**src/rtl/duty_cycle_meter_pkg.sv**
```systemverilog
// Shared types and constants for the duty-cycle meter: FSM states, percent scaling
// and the divider width helper.
package duty_meter_pkg;

  typedef enum logic [1:0] {
    IDLE    = 2'd0,
    ARM     = 2'd1,
    MEASURE = 2'd2
  } state_t;

  localparam int unsigned PCT_W     = 7;
  localparam int unsigned PCT_SCALE = 100;

  function automatic int unsigned div_width(input int unsigned cnt_w);
    return cnt_w + PCT_W;
  endfunction

endpackage

```
**src/rtl/duty_cycle_meter_if.sv**
```systemverilog
// Measurement bus of the duty-cycle meter: control/sample inputs and result outputs.
interface duty_cycle_meter_if #(
  parameter int unsigned CNT_W = 16
);

  logic                            enable;
  logic                            sig_in;
  logic [CNT_W-1:0]                period_cnt;
  logic [CNT_W-1:0]                high_cnt;
  logic [duty_meter_pkg::PCT_W-1:0] duty_pct;
  logic                            meas_valid;
  logic                            stalled;
  logic                            overrun;

  modport master (
    output enable, sig_in,
    input  period_cnt, high_cnt, duty_pct, meas_valid, stalled, overrun
  );

  modport slave (
    input  enable, sig_in,
    output period_cnt, high_cnt, duty_pct, meas_valid, stalled, overrun
  );

endinterface

```
**src/rtl/duty_cycle_meter_div.sv**
```systemverilog
// Sequential restoring unsigned divider, one quotient bit per cycle; a zero divisor
// yields a zero quotient.
module duty_meter_div
  import duty_meter_pkg::*;
#(
  parameter int unsigned DVD_W = 23,
  parameter int unsigned DVS_W = 16
) (
  input  logic             clk,
  input  logic             rst_n,
  input  logic             i_abort,
  input  logic             i_start,
  input  logic [DVD_W-1:0] i_dividend,
  input  logic [DVS_W-1:0] i_divisor,
  output logic             o_busy,
  output logic             o_done,
  output logic [DVD_W-1:0] o_quotient
);

  localparam int unsigned          ITER_W    = $clog2(DVD_W) + 1;
  localparam logic [ITER_W-1:0]    LAST_ITER = ITER_W'(DVD_W - 1);

  logic [DVD_W-1:0]  r_quo;
  logic [DVS_W-1:0]  r_rem;
  logic [DVS_W-1:0]  r_dvs;
  logic [ITER_W-1:0] r_iter;
  logic              r_busy;
  logic              r_done;
  logic              r_dz;

  logic [DVS_W:0]    w_trial;
  logic              w_ge;
  logic [DVS_W-1:0]  w_diff;

  // Remainder stays below the divisor, so the restored value always fits DVS_W bits.
  assign w_trial = {r_rem, r_quo[DVD_W-1]};
  assign w_ge    = (w_trial >= {1'b0, r_dvs});
  assign w_diff  = DVS_W'(w_trial - {1'b0, r_dvs});

  always_ff @(posedge clk) begin
    if (!rst_n || i_abort) begin
      r_quo  <= '0;
      r_rem  <= '0;
      r_dvs  <= '0;
      r_iter <= '0;
      r_busy <= 1'b0;
      r_done <= 1'b0;
      r_dz   <= 1'b0;
    end else begin
      r_done <= 1'b0;
      if (i_start) begin
        r_quo  <= i_dividend;
        r_rem  <= '0;
        r_dvs  <= i_divisor;
        r_iter <= '0;
        r_busy <= 1'b1;
        r_dz   <= (i_divisor == '0);
      end else if (r_busy) begin
        r_quo  <= {r_quo[DVD_W-2:0], w_ge};
        r_rem  <= w_ge ? w_diff : w_trial[DVS_W-1:0];
        r_iter <= r_iter + ITER_W'(1);
        if (r_iter == LAST_ITER) begin
          r_busy <= 1'b0;
          r_done <= 1'b1;
        end
      end
    end
  end

  assign o_busy     = r_busy;
  assign o_done     = r_done;
  assign o_quotient = r_dz ? '0 : r_quo;

endmodule

```
**src/rtl/duty_cycle_meter.sv**
```systemverilog
// Duty-cycle meter: syncs sig_in, measures period/high time, divides for percent.
// Define DUTY_METER_AVG_EN to report the average of every four periods instead.
module duty_cycle_meter
  import duty_meter_pkg::*;
#(
  parameter int unsigned CNT_W   = 16,
  parameter int unsigned TIMEOUT = 65535
) (
  input  logic               clk,
  input  logic               rst_n,
  duty_cycle_meter_if.slave  bus
);

  localparam int unsigned       DW       = div_width(CNT_W);
  localparam logic [CNT_W-1:0]  TMO_LAST = CNT_W'(TIMEOUT - 1);

  state_t           r_state;
  logic             r_s1, r_s2, r_s3;
  logic [CNT_W-1:0] r_cnt;
  logic [CNT_W-1:0] r_hi_cap;
  logic [CNT_W-1:0] r_per_cap;
  logic [CNT_W-1:0] r_hc_cap;
  logic [CNT_W-1:0] r_tmo;
  logic [CNT_W-1:0] r_period;
  logic [CNT_W-1:0] r_high;
  logic [PCT_W-1:0] r_duty;
  logic             r_valid;
  logic             r_stalled;
  logic             r_overrun;

  logic             w_rise, w_fall, w_edge;
  logic             w_active, w_timeout, w_period_done;
  logic             w_launch, w_start, w_abort;
  logic [CNT_W-1:0] w_launch_per, w_launch_hc;
  logic [DW-1:0]    w_dividend, w_quo;
  logic             w_div_busy, w_div_done;
  logic [PCT_W-1:0] w_duty;

  assign w_rise        = r_s2 & ~r_s3;
  assign w_fall        = ~r_s2 & r_s3;
  assign w_edge        = w_rise | w_fall;
  assign w_active      = bus.enable && (r_state != IDLE);
  // Once stalled has been reported the timeout stays quiet until the next edge.
  assign w_timeout     = w_active && !r_stalled && !w_edge && (r_tmo == TMO_LAST);
  assign w_period_done = bus.enable && (r_state == MEASURE) && w_rise;

`ifdef DUTY_METER_AVG_EN
  logic [CNT_W+1:0] r_acc_per, r_acc_hc;
  logic [CNT_W+1:0] w_sum_per, w_sum_hc;
  logic [1:0]       r_nper;

  assign w_sum_per    = r_acc_per + (CNT_W+2)'(r_cnt);
  assign w_sum_hc     = r_acc_hc + (CNT_W+2)'(r_hi_cap);
  assign w_launch     = w_period_done && (r_nper == 2'd3);
  assign w_launch_per = CNT_W'(w_sum_per >> 2);
  assign w_launch_hc  = CNT_W'(w_sum_hc >> 2);

  always_ff @(posedge clk) begin
    if (!rst_n || !bus.enable || (r_state != MEASURE) || w_timeout) begin
      r_acc_per <= '0;
      r_acc_hc  <= '0;
      r_nper    <= '0;
    end else if (w_rise) begin
      if (r_nper == 2'd3) begin
        r_acc_per <= '0;
        r_acc_hc  <= '0;
        r_nper    <= '0;
      end else begin
        r_acc_per <= w_sum_per;
        r_acc_hc  <= w_sum_hc;
        r_nper    <= r_nper + 2'd1;
      end
    end
  end
`else
  assign w_launch     = w_period_done;
  assign w_launch_per = r_cnt;
  assign w_launch_hc  = r_hi_cap;
`endif

  assign w_start    = w_launch && !w_div_busy;
  assign w_abort    = !bus.enable || w_timeout;
  assign w_dividend = DW'(w_launch_hc) * DW'(PCT_SCALE);
  assign w_duty     = (w_quo > DW'(PCT_SCALE)) ? PCT_W'(PCT_SCALE) : w_quo[PCT_W-1:0];

  duty_meter_div #(
    .DVD_W (DW),
    .DVS_W (CNT_W)
  ) u_div (
    .clk        (clk),
    .rst_n      (rst_n),
    .i_abort    (w_abort),
    .i_start    (w_start),
    .i_dividend (w_dividend),
    .i_divisor  (w_launch_per),
    .o_busy     (w_div_busy),
    .o_done     (w_div_done),
    .o_quotient (w_quo)
  );

  always_ff @(posedge clk) begin
    if (!rst_n) begin
      r_state   <= IDLE;
      r_s1      <= 1'b0;
      r_s2      <= 1'b0;
      r_s3      <= 1'b0;
      r_cnt     <= '0;
      r_hi_cap  <= '0;
      r_per_cap <= '0;
      r_hc_cap  <= '0;
      r_tmo     <= '0;
      r_period  <= '0;
      r_high    <= '0;
      r_duty    <= '0;
      r_valid   <= 1'b0;
      r_stalled <= 1'b0;
      r_overrun <= 1'b0;
    end else begin
      r_s1    <= bus.sig_in;
      r_s2    <= r_s1;
      r_s3    <= r_s2;
      r_valid <= 1'b0;

      if (w_start) begin
        r_per_cap <= w_launch_per;
        r_hc_cap  <= w_launch_hc;
      end

      if (w_div_done && bus.enable && !w_timeout) begin
        r_period <= r_per_cap;
        r_high   <= r_hc_cap;
        r_duty   <= w_duty;
        r_valid  <= 1'b1;
      end

      if (!bus.enable) begin
        r_state   <= IDLE;
        r_cnt     <= '0;
        r_hi_cap  <= '0;
        r_tmo     <= '0;
        r_stalled <= 1'b0;
      end else begin
        case (r_state)
          IDLE: begin
            r_cnt     <= '0;
            r_hi_cap  <= '0;
            r_stalled <= 1'b0;
            r_state   <= ARM;
          end
          ARM: begin
            if (w_rise) begin
              r_state   <= MEASURE;
              r_cnt     <= CNT_W'(1);
              r_stalled <= 1'b0;
            end
          end
          MEASURE: begin
            if (w_rise)             r_cnt <= CNT_W'(1);
            else if (r_cnt != '1)   r_cnt <= r_cnt + CNT_W'(1);
            if (w_fall)             r_hi_cap <= r_cnt;
            if (w_launch && w_div_busy) r_overrun <= 1'b1;
          end
          default: r_state <= IDLE;
        endcase

        if (r_state == IDLE || w_edge || w_timeout || r_stalled) r_tmo <= '0;
        else                                                    r_tmo <= r_tmo + CNT_W'(1);

        if (w_timeout) begin
          r_state   <= ARM;
          r_cnt     <= '0;
          r_stalled <= 1'b1;
          r_period  <= '0;
          r_high    <= '0;
          r_duty    <= r_s2 ? PCT_W'(PCT_SCALE) : '0;
          r_valid   <= 1'b1;
        end
      end
    end
  end

  assign bus.period_cnt = r_period;
  assign bus.high_cnt   = r_high;
  assign bus.duty_pct   = r_duty;
  assign bus.meas_valid = r_valid;
  assign bus.stalled    = r_stalled;
  assign bus.overrun    = r_overrun;

endmodule

```
**src/flat_wrapper.sv**
```systemverilog
// flat-port wrapper written by rule: the top's interface ports become plain ports
module duty_cycle_meter_flat import duty_meter_pkg::*;
#(
  parameter int unsigned CNT_W   = 16,
  parameter int unsigned TIMEOUT = 65535
)
  (clk, rst_n, bus_enable, bus_sig_in, bus_period_cnt, bus_high_cnt, bus_duty_pct, bus_meas_valid, bus_stalled, bus_overrun);
  duty_cycle_meter_if #(.CNT_W(CNT_W)) bus_i ();
  input  logic clk;
  input  logic rst_n;
  input wire logic [$bits(bus_i.enable)-1:0] bus_enable;
  input wire logic [$bits(bus_i.sig_in)-1:0] bus_sig_in;
  output wire logic [$bits(bus_i.period_cnt)-1:0] bus_period_cnt;
  output wire logic [$bits(bus_i.high_cnt)-1:0] bus_high_cnt;
  output wire logic [$bits(bus_i.duty_pct)-1:0] bus_duty_pct;
  output wire logic [$bits(bus_i.meas_valid)-1:0] bus_meas_valid;
  output wire logic [$bits(bus_i.stalled)-1:0] bus_stalled;
  output wire logic [$bits(bus_i.overrun)-1:0] bus_overrun;
  assign bus_i.enable = bus_enable;
  assign bus_i.sig_in = bus_sig_in;
  assign bus_period_cnt = bus_i.period_cnt;
  assign bus_high_cnt = bus_i.high_cnt;
  assign bus_duty_pct = bus_i.duty_pct;
  assign bus_meas_valid = bus_i.meas_valid;
  assign bus_stalled = bus_i.stalled;
  assign bus_overrun = bus_i.overrun;
  duty_cycle_meter #(.CNT_W(CNT_W), .TIMEOUT(TIMEOUT)) u_core (.clk(clk), .rst_n(rst_n), .bus(bus_i));
endmodule
```
**config.mk**
```make
export PLATFORM = ihp-sg13g2
export DESIGN_NAME = duty_cycle_meter_flat
export DESIGN_NICKNAME = d
export VERILOG_FILES = /design/src/rtl/duty_cycle_meter_pkg.sv /design/src/rtl/duty_cycle_meter_if.sv /design/src/rtl/duty_cycle_meter_div.sv /design/src/rtl/duty_cycle_meter.sv /design/src/flat_wrapper.sv
export SDC_FILE = /design/constraint.sdc
export NUM_CORES = 1
export LEC_CHECK = 0
export ABC_AREA = 1
export ABC_CLOCK_PERIOD_IN_PS = 2600
export BUFFER_PORTS_ARGS = -buffer_cell sg13g2_buf_2
export CORE_UTILIZATION = 25
export DETAILED_ROUTE_END_ITERATION = 6
export GPL_ROUTABILITY_DRIVEN = 0
export PLACE_DENSITY = 0.43
export SYNTH_ARGS = -nofsm -noshare
export SYNTH_HDL_FRONTEND = slang
export SYNTH_HIERARCHICAL = 1
export SYNTH_SLANG_ARGS = --single-unit
```
**constraint.sdc**
```tcl
create_clock -name clk -period 2.6 [get_ports clk]
set_input_delay 0.78 -clock clk [delete_from_list [all_inputs] [get_ports clk]]
set_output_delay 0.78 -clock clk [all_outputs]
set_load 0.01 [all_outputs]
```
==> run summary, run 1 <==
================================================================================
Result of the run ................................................. complete, but fails checks
Failing checks .................................................... fanout limit
Hold-fix buffers, CTS .............................................            0
Final setup TNS ...................................................         0 ps
PwrDens ...........................................................  306 nW/um^2
Sink count of the clock tree ......................................          191
Clock tree from TritonCTS .........................................         done
Highest ir drop seen on vdd .......................................      4.27 mV
Detailed placer's ending HPWL .....................................     30700 um
H-tree depth ......................................................            5
Ant diodes ........................................................            0
Worst slew pin tran ...............................................       343 ps
Area of the placeable core ........................................   75000 um^2
Most used cell, CP ................................................ sg13g2_nand2_2
Resized Gates After CTS ...........................................            0
Fraction of layout cells with a size suffix above 1 ...............        12.6%
Critical path arrival .............................................      2510 ps
Largest incremental delay on the critical path ....................       260 ps
Most frequent cells after synthesis ............................... sg13g2_dfrbpq_1 (191), sg13g2_nand2_1 (152), sg13g2_nor2_1 (139)
Most repeated cell in the gate-level netlist after synthesis ...... sg13g2_dfrbpq_1
Post-synth top area share .........................................        49.1%
Xor/xnor cell area share of the yosys netlist .....................        4.34%
Number of fill cells ..............................................         5120
First-pass iteration count of the detailed router .................            4
Clock-pin slew on the worst setup and hold paths ..................        30 ps
Final count of hold timing violations .............................            0
Overall via count from detail_route ...............................         8783
Type of the most critical hold path ............................... flip-flop to flip-flop
# setup viols final ...............................................            0
Kind of critical path ............................................. flip-flop to flip-flop
Initial DRC Count .................................................          273
Minimum clock period ..............................................      2270 ps
Number of antenna violations at the first check in global routing .            0
Cts bufs inserted .................................................           49
Routed length per placed instance .................................      24.6 um
Worst EP required .................................................      2850 ps
Sequential standard cell area .....................................    9360 um^2
Placement row count ...............................................           72
Reported leakage power ............................................      3350 nW
Mux share of post-synthesis cell area .............................           0%
Vias in the first global route ....................................         9194
Relative max-transition margin ....................................        86.3%
Die outline area ..................................................   96800 um^2
Maximum Capacitance Violations ....................................            0
Pins over their fanout limit ......................................            1
DIE HEIGHT ........................................................       311 um
Largest net degree at the start of global routing .................           17
Total power draw ..................................................      6.87 mW
Number of nets at the end of the flow .............................         1598
Sequential area share after synthesis .............................        49.1%
Share of the clock period used by the worst path ..................        87.2%
Post-CTS Setup Inserts ............................................            0
Synthesized instance count ........................................         1283
Metal4 global-route usage .........................................           0%
Post-synthesis instance area ......................................   19100 um^2
Area overhead of the layout relative to synthesis .................        17.8%
Simple-gate area share of the yosys netlist .......................        22.1%
Top post-synthesis cells by area .................................. sg13g2_dfrbpq_1 (49%), sg13g2_a21oi_1 (6.2%), sg13g2_nand2_1 (5.8%)
Via-to-Cell Ratio .................................................         5.51
Clock network latency to the later pin of the worst-skew pair .....       380 ps
Global-route congestion overflow total ............................            0
Max Freq ..........................................................      441 MHz
Remaining antenna violation count .................................            0
Post-route DRC ....................................................            0
First-pass GRT wire length ........................................     60700 um
Die boundary width ................................................       311 um
Busiest layer in global routing ...................................       Metal2
DRT Wirelength ....................................................     39100 um
Total area of multi-input combinational cells .....................    8200 um^2
Synthesis-stage register bit count ................................          191
Compound-Gate Fraction of Synth Area ..............................        16.6%
Post-layout utilization of the core ...............................        30.0%
Placement-stage cell area .........................................   20900 um^2
Total Routing Usage GR ............................................        5.36%
Critical path launch point type ...................................    flip-flop
Fin Clk Skew ......................................................      9.88 ps
Max-slew violations ...............................................            0
RSZ-0062 raised after global routing ..............................        false
Combinational family with the most area after synthesis ........... simple AND/OR/NAND/NOR gates
Post-layout instance area .........................................   22500 um^2
Number of well-tap cells placed ...................................            0
Crit. End Element .................................................    flip-flop
Cell with the biggest individual delay on the critical path ....... sg13g2_dfrbpq_1
Starting density of the core ......................................        25.4%
Synth Area per Inst ...............................................    14.9 um^2
Count of yosys warnings during synthesis ..........................            5
Cell at the root of the clock tree ................................ sg13g2_buf_8
Fraction of Metal3 tracks used by global routing ..................        9.37%
Number of port buffers ............................................           45
Routing usage on Metal2 ...........................................        12.3%
Number of buffers on the longest clock path .......................            3
Cell variety after synth ..........................................           33
I/O pin cnt .......................................................           46
Crit-path max FO ..................................................            6
Predominant post-synthesis flop cell .............................. sg13g2_dfrbpq_1
Cell type contributing the most total cell area after synthesis ... sg13g2_dfrbpq_1
================================================================================
-- where the power goes --
group / internal, mW / switching, mW
logic: 0.0219 / 0.0957
clock network: 1.83 / 0.938
registers: 3.98 / 0.00315
-- layout make-up --
type	count	share of cell area [%]
sequential	191	41.7
multi-input combinational	878	36.5
clock buffer	49	6.70
tie	193	6.24
timing repair buffer	139	5.17
inverter	142	3.68
clock inverter	1	0.0242
-- state kept, by name, indices dropped and copies added (netlist names), 2 cells and up --
signal                 flops
u_core/u_div/r_iter        6
u_core/r_tmo              16
u_core/r_cnt              16
u_core/u_div/r_quo        23
u_core/r_per_cap          16
u_core/bus.high_cnt       16
u_core/r_state             2
u_core/bus.duty_pct        7
u_core/bus.period_cnt     16
u_core/r_hc_cap           16
u_core/u_div/r_dvs        16
u_core/u_div/r_rem        16
u_core/r_hi_cap           16
-- per-stage QoR --
step           worst slack, ps  cells  hold WS [ps]
3_3_place_gp               246   1543           252
5_1_grt                   80.0   1593           281
4_1_cts                    286   1593           272
2_1_floorplan              487   1473           241
6_report                   333   1593           263
3_5_place_dp               245   1543           256
-- cells in the final DEF (no fill, tap or decap), drive strengths merged --
cell type  netlist  routed
or2              1       1
nor2b           45      45
xor2            16      16
tiehi            2     191
a21o             5       5
nor4            13      13
nand2b          19      19
dfrbpq         191     191
tielo            1       2
a22oi           71      71
inv            142     143
a21oi          151     151
nor2           152     152
a221oi           7       7
nand2          199     199
buf             69     188
nand3           28      28
and3             1       1
and2             4       4
nor3            36      36
nand4            7       7
xnor2           41      41
o21ai           82      82
-- cell families after synthesis --
logic type,Yosys count
compound gates,316
buf+inv,211
flops,191
other cells,3
xor+xnor,57
simple gates,505
-- per-layer routing --
metal / share of wire (%) / wire [um]
Metal5: 0 / 0
Metal4: 1.4 / 549
Metal3: 48 / 18800
Metal2: 51 / 19800
-- worst max-delay path, delay by kind of cell (launching register included) --
kind | cells | cell delay, ps
AOI/OAI and AO/OA | 4 | 390
xor gates and xnor gates | 1 | 160
buffers and inverters | 1 | 130
DFF | 1 | 260
and+or+nand+nor | 19 | 1190
-- final timing paths --
kind                           start                endpoint  slack (ps)  cells past startpoint
setup / recovery  u_core/r_hi_cap[2]  u_core/u_div/r_quo[22]         330                     25
setup reg to reg  u_core/r_hi_cap[2]  u_core/u_div/r_quo[22]         330                     25
hold / removal           u_core/r_s1             u_core/r_s2         260                      2
hold reg to reg          u_core/r_s1             u_core/r_s2         260                      2
Note: power is estimated with default switching activity, not from simulation.
==> run 2, diff against run 1 <==
--- a/config.mk
+++ b/config.mk
@@ -12,6 +12,7 @@
 export DETAILED_ROUTE_END_ITERATION = 6
 export GPL_ROUTABILITY_DRIVEN = 0
 export PLACE_DENSITY = 0.43
+export RECOVER_POWER = 25
 export SYNTH_ARGS = -nofsm -noshare
 export SYNTH_HDL_FRONTEND = slang
 export SYNTH_HIERARCHICAL = 1
==> run 2 against run 1 <==
- the run still ends with fanout limit unresolved
- combinational power barely moved
- global-route usage unchanged
- clock skew is essentially flat
- critical path depth is the same
- count of clock-buffer cells in the layout is the same
- flip-flop and latch count unchanged
- sequential share of layout area grew 0.12 points
- wire length is 0.16% higher
- clock power about the same
- power hardly changed
- first-iteration DRC count up 7.7%
- cell count did not move
==> run summary, run 2 (synthesized netlist as in run 1, its figures left out) <==
================================================================================
Number of buffers on the longest clock path .......................            3   unchanged
Hold-fix buffers, CTS .............................................            0   unchanged
Net load switching power ..........................................      1.04 mW   +0.12%
Clk network pwr share .............................................        40.3%   about the same
Largest net degree at the start of global routing .................           17   unchanged
Failing checks .................................................... fanout limit
Starting density of the core ......................................        25.4%   unchanged
Metal2 routed wirelength after detailed routing ...................     19900 um   +0.64%
Post-CTS Setup Inserts ............................................            0   unchanged
Most frequent cells in the layout ................................. sg13g2_dfrbpq_1 (191), sg13g2_tiehi (191), sg13g2_nand2_1 (152)
Power Internal ....................................................      5.83 mW   about the same
Clock network latency to the later pin of the worst-skew pair .....       370 ps   about the same
Remaining antenna violation count .................................            0   unchanged
Total Routing Usage GR ............................................        5.36%   unchanged
Critical path arrival .............................................      2510 ps   about the same
Sequential cell fraction of total power ...........................        58.0%   about the same
RSZ-0062 raised after global routing ..............................        false
Clock tree from TritonCTS .........................................         done
Reg-to-Reg End .................................................... u_core/u_div/r_quo[22]
Worst EP required .................................................      2850 ps   about the same
Die boundary width ................................................       311 um   unchanged
DRT Wirelength ....................................................     39200 um   +0.16%
Count of non-filler cells in the finished layout ..................         1593   unchanged
Number of well-tap cells placed ...................................            0   unchanged
Cell at the root of the clock tree ................................ sg13g2_buf_8
Critical path launch point type ...................................    flip-flop
Crit-path max FO ..................................................            6   unchanged
Number of cell instances on the worst register-to-register path ...           25   unchanged
Post-placement worst setup slack ..................................       245 ps   unchanged
Pins over their fanout limit ......................................            1   unchanged
Hold Crit Start ...................................................  u_core/r_s1
Kind of critical path ............................................. flip-flop to flip-flop
Clock-pin slew on the worst setup and hold paths ..................        30 ps   about the same
Fraction of layout cells with a size suffix above 1 ...............        10.4%   -2.3 points
Routed length per placed instance .................................      24.6 um   +0.16%
Number of nets at the end of the flow .............................         1598   unchanged
Share of the clock period used by the worst path ..................        87.0%   -0.21 points
Post-layout utilization of the core ...............................        29.9%   -0.087 points
Cts bufs inserted .................................................           49   unchanged
I/O pin cnt .......................................................           46   unchanged
Overall via count from detail_route ...............................         8782   -0.011%
Post-route DRC ....................................................            0   unchanged
Crit. End Element .................................................    flip-flop
Type of the most critical hold path ............................... flip-flop to flip-flop
Placement-stage cell area .........................................   20900 um^2   unchanged
Via-to-Cell Ratio .................................................         5.51   about the same
Number of antenna violations at the first check in global routing .            0   unchanged
PwrDens ...........................................................  307 nW/um^2   +0.30%
Metal3 wire len ...................................................     18800 um   +0.15%
First-pass iteration count of the detailed router .................            4   unchanged
Startpoint of the worst register-to-register path ................. u_core/r_hi_cap[2]
Ant diodes ........................................................            0   unchanged
Placed instance count .............................................         1543   unchanged
Worst slew pin tran ...............................................       355 ps   +12.3 ps
Worst hold path depth .............................................            2   unchanged
Initial DRC Count .................................................          294   +7.7%
Final Hold Slack ..................................................       263 ps   +0.0630 ps
Fin Clk Skew ......................................................      9.67 ps   -0.213 ps
Flop-to-flop setup slack ..........................................       340 ps   about the same
Vias in the first global route ....................................         9194   unchanged
H-tree depth ......................................................            5   unchanged
Result of the run ................................................. complete, but fails checks
Relative max-transition margin ....................................        85.8%   -0.49 points
Area of the placeable core ........................................   75000 um^2   unchanged
Highest ir drop seen on vdd .......................................      4.26 mV   -0.18%
Final setup TNS ...................................................         0 ps   unchanged
Net Sw Frac .......................................................        15.1%   +0.016 points
Endpoint of the worst hold path ...................................  u_core/r_s2
Max Freq ..........................................................      442 MHz   +0.25%
First-pass GRT wire length ........................................     60700 um   unchanged
# setup viols final ...............................................            0   unchanged
DIE HEIGHT ........................................................       311 um   unchanged
Final count of hold timing violations .............................            0   unchanged
Total power draw ..................................................      6.88 mW   about the same
Global-route congestion overflow total ............................            0   unchanged
Placement row count ...............................................           72   unchanged
Minimum clock period ..............................................      2260 ps   -5.55 ps
Number of port buffers ............................................           45   unchanged
Die outline area ..................................................   96800 um^2   unchanged
Post-layout instance area .........................................   22400 um^2   -0.29%
Area overhead of the layout relative to synthesis .................        17.5%
Part of the power in combinational logic ..........................         1.7%   about the same
Detailed placer's ending HPWL .....................................     30700 um   unchanged
Maximum Capacitance Violations ....................................            0   unchanged
Sink count of the clock tree ......................................          191   unchanged
Resized Gates After CTS ...........................................            0   unchanged
Largest register by flop count .................................... u_core/u_div/r_quo
Reported leakage power ............................................      3350 nW   about the same
Flip-flop count of the largest register after layout ..............           23   unchanged
Min setup slack post-route ........................................       338 ps   +5.55 ps
Max-slew violations ...............................................            0   unchanged
Routed wl Metal4 ..................................................       457 um   -17%
================================================================================
## run 2: changes by cell type in the layout (fill, tap and decap cells not counted)
cell and change:
sg13g2_buf_2 -36, sg13g2_buf_1 +36
## run 2: final cells by class
| class | instances | area [um^2] |
|---|---|---|
| Clock buffer | 49 | 1500 |
| Multi-Input combinational cell | 878 | 8200 |
| Inverter | 142 | 827 |
| Timing Repair Buffer | 139 | 1100 |
| Tie cell | 193 | 1400 |
| Fill cell | 5129 | 52600 |
| Sequential cell | 191 | 9360 |
| Clock inverter | 1 | 5.44 |
## run 2: metal layers
layer	vias up	share of wire [%]	global-route usage, %
Metal1	4810	-	-
Metal2	3905	51	12.3
Metal3	67	48	9.37
Metal4	0	1.2	0
Metal5	-	0	0
## run 2: worst max-delay path, stage by stage (launching register included)
cell	delay [ps]
sg13g2_dfrbpq_1	260
sg13g2_inv_1	130
sg13g2_nand2_2	60
sg13g2_nand3_1	100
sg13g2_nand2_1	70
sg13g2_nand2_1	80
sg13g2_o21ai_1	90
sg13g2_xnor2_1	160
sg13g2_nand2_1	90
sg13g2_nand2_2	50
sg13g2_nand2_2	50
sg13g2_nand2_2	40
sg13g2_nand2_2	50
sg13g2_nand3_1	50
sg13g2_nand3_1	90
sg13g2_nand2_2	70
sg13g2_nand2_2	50
sg13g2_nand2_2	50
sg13g2_nand2_2	50
sg13g2_nand2_2	40
sg13g2_nand3_1	90
sg13g2_nand2_2	60
sg13g2_nand2_2	60
sg13g2_o21ai_1	100
sg13g2_a22oi_1	110
sg13g2_a21oi_1	80
## run 2: how the worst max path moves through the flow
stage | from | slack [ps] | to
after global routing | u_core/r_hi_cap[2] | 80 | u_core/u_div/r_quo[22]
after CTS | u_core/r_hi_cap[2] | 290 | u_core/u_div/r_quo[22]
final | u_core/r_hi_cap[2] | 340 | u_core/u_div/r_quo[22]
after global placement | bus_enable | 250 | u_core/u_div/r_quo[10]
after detailed placement | bus_enable | 250 | u_core/u_div/r_quo[16]
after floorplan | bus_enable | 490 | u_core/u_div/r_quo[13]
## run 2: power groups by stage
| stage | Clock, mW | Combinational, mW | Sequential (mW) |
|---|---|---|---|
| after floorplan | 0 | 0.0835 | 4.02 |
| after global placement | 0 | 0.116 | 4.02 |
| after detailed placement | 0 | 0.116 | 4.02 |
| after CTS | 2.85 | 0.116 | 3.99 |
| after global routing | 2.98 | 0.137 | 3.98 |
| final | 2.77 | 0.118 | 3.99 |
==> run 3, diff against run 2 <==
--- a/config.mk
+++ b/config.mk
@@ -6,9 +6,10 @@
 export NUM_CORES = 1
 export LEC_CHECK = 0
 export ABC_AREA = 1
-export ABC_CLOCK_PERIOD_IN_PS = 2600
+export ABC_CLOCK_PERIOD_IN_PS = 2100
 export BUFFER_PORTS_ARGS = -buffer_cell sg13g2_buf_2
 export CORE_UTILIZATION = 25
+export CTS_CLUSTER_DIAMETER = 50
 export DETAILED_ROUTE_END_ITERATION = 6
 export GPL_ROUTABILITY_DRIVEN = 0
 export PLACE_DENSITY = 0.43
==> constraint.sdc (replaced) <==
create_clock -name clk -period 2.1 [get_ports clk]
set_input_delay 0.63 -clock clk [delete_from_list [all_inputs] [get_ports clk]]
set_output_delay 0.63 -clock clk [all_outputs]
set_load 0.01 [all_outputs]
==> run 3 against run 2 <==
- the flow still finishes with violations (fanout limit)
- global-route usage down 0.063 points
- critical path type unchanged
- via count grew 2.7%
- final area up 3.4%
- cell count increased by 4.3%
- count of clock-buffer cells in the layout stayed put
==> run summary, run 3 (synthesized netlist as in run 1, its figures left out) <==
================================================================================
Count of non-filler cells in the finished layout ..................         1662   +4.3%
Crit-path max FO ..................................................            5   -1
Result of the run ................................................. complete, but fails checks
Worst slew pin tran ...............................................       294 ps   -61.2 ps
Placement-stage cell area .........................................   21200 um^2   +1.4%
Minimum clock period ..............................................      2080 ps   -178 ps
Remaining antenna violation count .................................            0   unchanged
# setup viols final ...............................................            0   unchanged
PwrDens ...........................................................  368 nW/um^2   +20%
Placement row count ...............................................           72   unchanged
Post-layout instance area .........................................   23200 um^2   +3.4%
Largest incremental delay on the critical path ....................       190 ps   -70 ps
Failing checks .................................................... fanout limit
Vias in the first global route ....................................         9290   +1.0%
Total Routing Usage GR ............................................        5.30%   -0.063 points
Type of the most critical hold path ............................... flip-flop to flip-flop
Area of the placeable core ........................................   75000 um^2   unchanged
Via-to-Cell Ratio .................................................         5.43   -1.5%
First-pass iteration count of the detailed router .................            4   unchanged
Clock-pin slew on the worst setup and hold paths ..................        30 ps   about the same
Detailed placer's ending HPWL .....................................     30300 um   -1.1%
Final count of hold timing violations .............................            0   unchanged
Sequential cell fraction of total power ...........................        57.9%   about the same
RSZ-0062 raised after global routing ..............................         true
Sink count of the clock tree ......................................          191   unchanged
Hold Crit Start ...................................................  u_core/r_s1
Clock tree from TritonCTS .........................................         done
Initial DRC Count .................................................          433   +47%
Critical path buffers and inverters ...............................           13   +12
I/O pin cnt .......................................................           46   unchanged
Share of the clock period used by the worst path ..................        99.2%   +12 points
Cts bufs inserted .................................................           49   unchanged
Ant diodes ........................................................            0   unchanged
Critical path arrival .............................................      2330 ps   -180 ps
Cell at the root of the clock tree ................................ sg13g2_buf_8
Total power draw ..................................................      8.53 mW   +24%
Most common cell after layout, fill and taps aside ................ sg13g2_tiehi
Placed instance count .............................................         1577   +2.2%
Maximum Capacitance Violations ....................................            0   unchanged
Cell type group with the largest total delay on the critical path . simple AND/OR/NAND/NOR gates
Crit path depth ...................................................           30   +20%
Die boundary width ................................................       311 um   unchanged
Power Internal ....................................................      7.23 mW   +24%
Max Freq ..........................................................      480 MHz   +8.5%
Largest register by flop count .................................... u_core/u_div/r_quo
Largest net degree at the start of global routing .................           17   unchanged
DIE HEIGHT ........................................................       311 um   unchanged
Crit. End Element .................................................    flip-flop
Reported leakage power ............................................      3320 nW   -0.93%
Startpoint of the worst register-to-register path ................. u_core/r_cnt[0]
Number of nets at the end of the flow .............................         1667   +4.3%
Net load switching power ..........................................      1.30 mW   +25%
Overall via count from detail_route ...............................         9022   +2.7%
Number of well-tap cells placed ...................................            0   unchanged
Post-route DRC ....................................................            0   unchanged
Number of cell instances on the worst register-to-register path ...           30   +20%
DRT Wirelength ....................................................     39000 um   -0.44%
H-tree depth ......................................................            5   unchanged
Highest ir drop seen on vdd .......................................      3.45 mV   -19%
Number of buffers on the longest clock path .......................            3   unchanged
First-pass GRT wire length ........................................     60200 um   -0.71%
Most frequent cells in the layout ................................. sg13g2_tiehi (191), sg13g2_dfrbpq_1 (185), sg13g2_buf_1 (160)
Area overhead of the layout relative to synthesis .................        21.4%
Fraction of layout cells with a size suffix above 1 ...............        13.5%   +3.2 points
Clk network pwr share .............................................        40.3%   about the same
Relative max-transition margin ....................................        88.3%   +2.4 points
Worst setup path startpoint ....................................... u_core/r_cnt[0]
Cell with the biggest individual delay on the critical path ....... sg13g2_dfrbpq_2
Final Hold Slack ..................................................       256 ps   -7.04 ps
Kind of critical path ............................................. flip-flop to flip-flop
Clock network latency to the later pin of the worst-skew pair .....       380 ps   about the same
Worst EP required .................................................      2350 ps   -500 ps
Fin Clk Skew ......................................................      8.98 ps   -0.691 ps
Routed length per placed instance .................................      23.5 um   -4.6%
Hold-fix buffers, CTS .............................................            0   unchanged
Starting density of the core ......................................        25.4%   unchanged
Critical path launch point type ...................................    flip-flop
Number of port buffers ............................................           45   unchanged
Part of the power in combinational logic ..........................         1.8%   about the same
Pins over their fanout limit ......................................            1   unchanged
Worst hold path depth .............................................            2   unchanged
Flip-flop count of the largest register after layout ..............           23   unchanged
Die outline area ..................................................   96800 um^2   unchanged
Number of antenna violations at the first check in global routing .            0   unchanged
Most used cell, CP ................................................ sg13g2_inv_2
Net Sw Frac .......................................................        15.2%   +0.098 points
Max-slew violations ...............................................            0   unchanged
Global-route congestion overflow total ............................            0   unchanged
================================================================================
run 3: power by group through the flow:
stage	registers [mW]	logic [mW]	clock network, mW
2_1_floorplan	4.98	0.103	0
3_3_place_gp	4.98	0.146	0
3_5_place_dp	4.98	0.146	0
4_1_cts	4.93	0.148	3.53
5_1_grt	4.93	0.182	3.68
6_report	4.94	0.156	3.44
run 3: path summary, 6_finish.rpt:
path | to | slack (ps)
setup / recovery | u_core/r_cnt[2] | 20
hold / removal | u_core/r_s2 | 260
setup reg to reg | u_core/r_cnt[2] | 20
hold reg to reg | u_core/r_s2 | 260
run 3: what timing repair did:
item | 4_1_cts | 5_1_grt
setup buffers | 3 | 33
setup endpoints to repair | 4 | 38
gates resized for setup | 3 | 37
pin swaps | 0 | 17
run 3: area by class of cell:
class | instances | area [um^2]
Fill cell | 5103 | 51800
Sequential cell | 191 | 9370
Multi-Input combinational cell | 878 | 8300
Timing Repair Buffer | 208 | 1740
Clock buffer | 49 | 1500
Tie cell | 193 | 1400
Inverter | 142 | 836
Clock inverter | 1 | 5.44
run 3: metrics by stage:
| step | util (%) | setup TNS (ps) | setup WS [ps] |
|---|---|---|---|
| floorplan | - | 0 | 120 |
| global placement | 28.3 | 0 | 28.9 |
| detailed placement | 28.3 | -41.9 | -30.1 |
| CTS | 30.4 | 0 | 1.36 |
| global route | 30.9 | -1740 | -176 |
| finish | 30.9 | 0 | 15.9 |
run 3: per-layer routing:
layer | track usage [%] | vias to the layer above | routed length [um]
Metal3 | 9.30 | 61 | 18900
Metal4 | 0 | 2 | 208
Metal2 | 12.1 | 4014 | 19900
Metal1 | - | 4945 | -
Metal5 | 0 | - | 3
run 3: worst reg2reg max path, delay by kind of cell, from the launching register on:
| family | cells | stage delay, ps |
|---|---|---|
| AOI/OAI and AO/OA | 1 | 80 |
| DFF | 1 | 190 |
| buffers and inverters | 13 | 630 |
| and+or+nand+nor | 16 | 1050 |
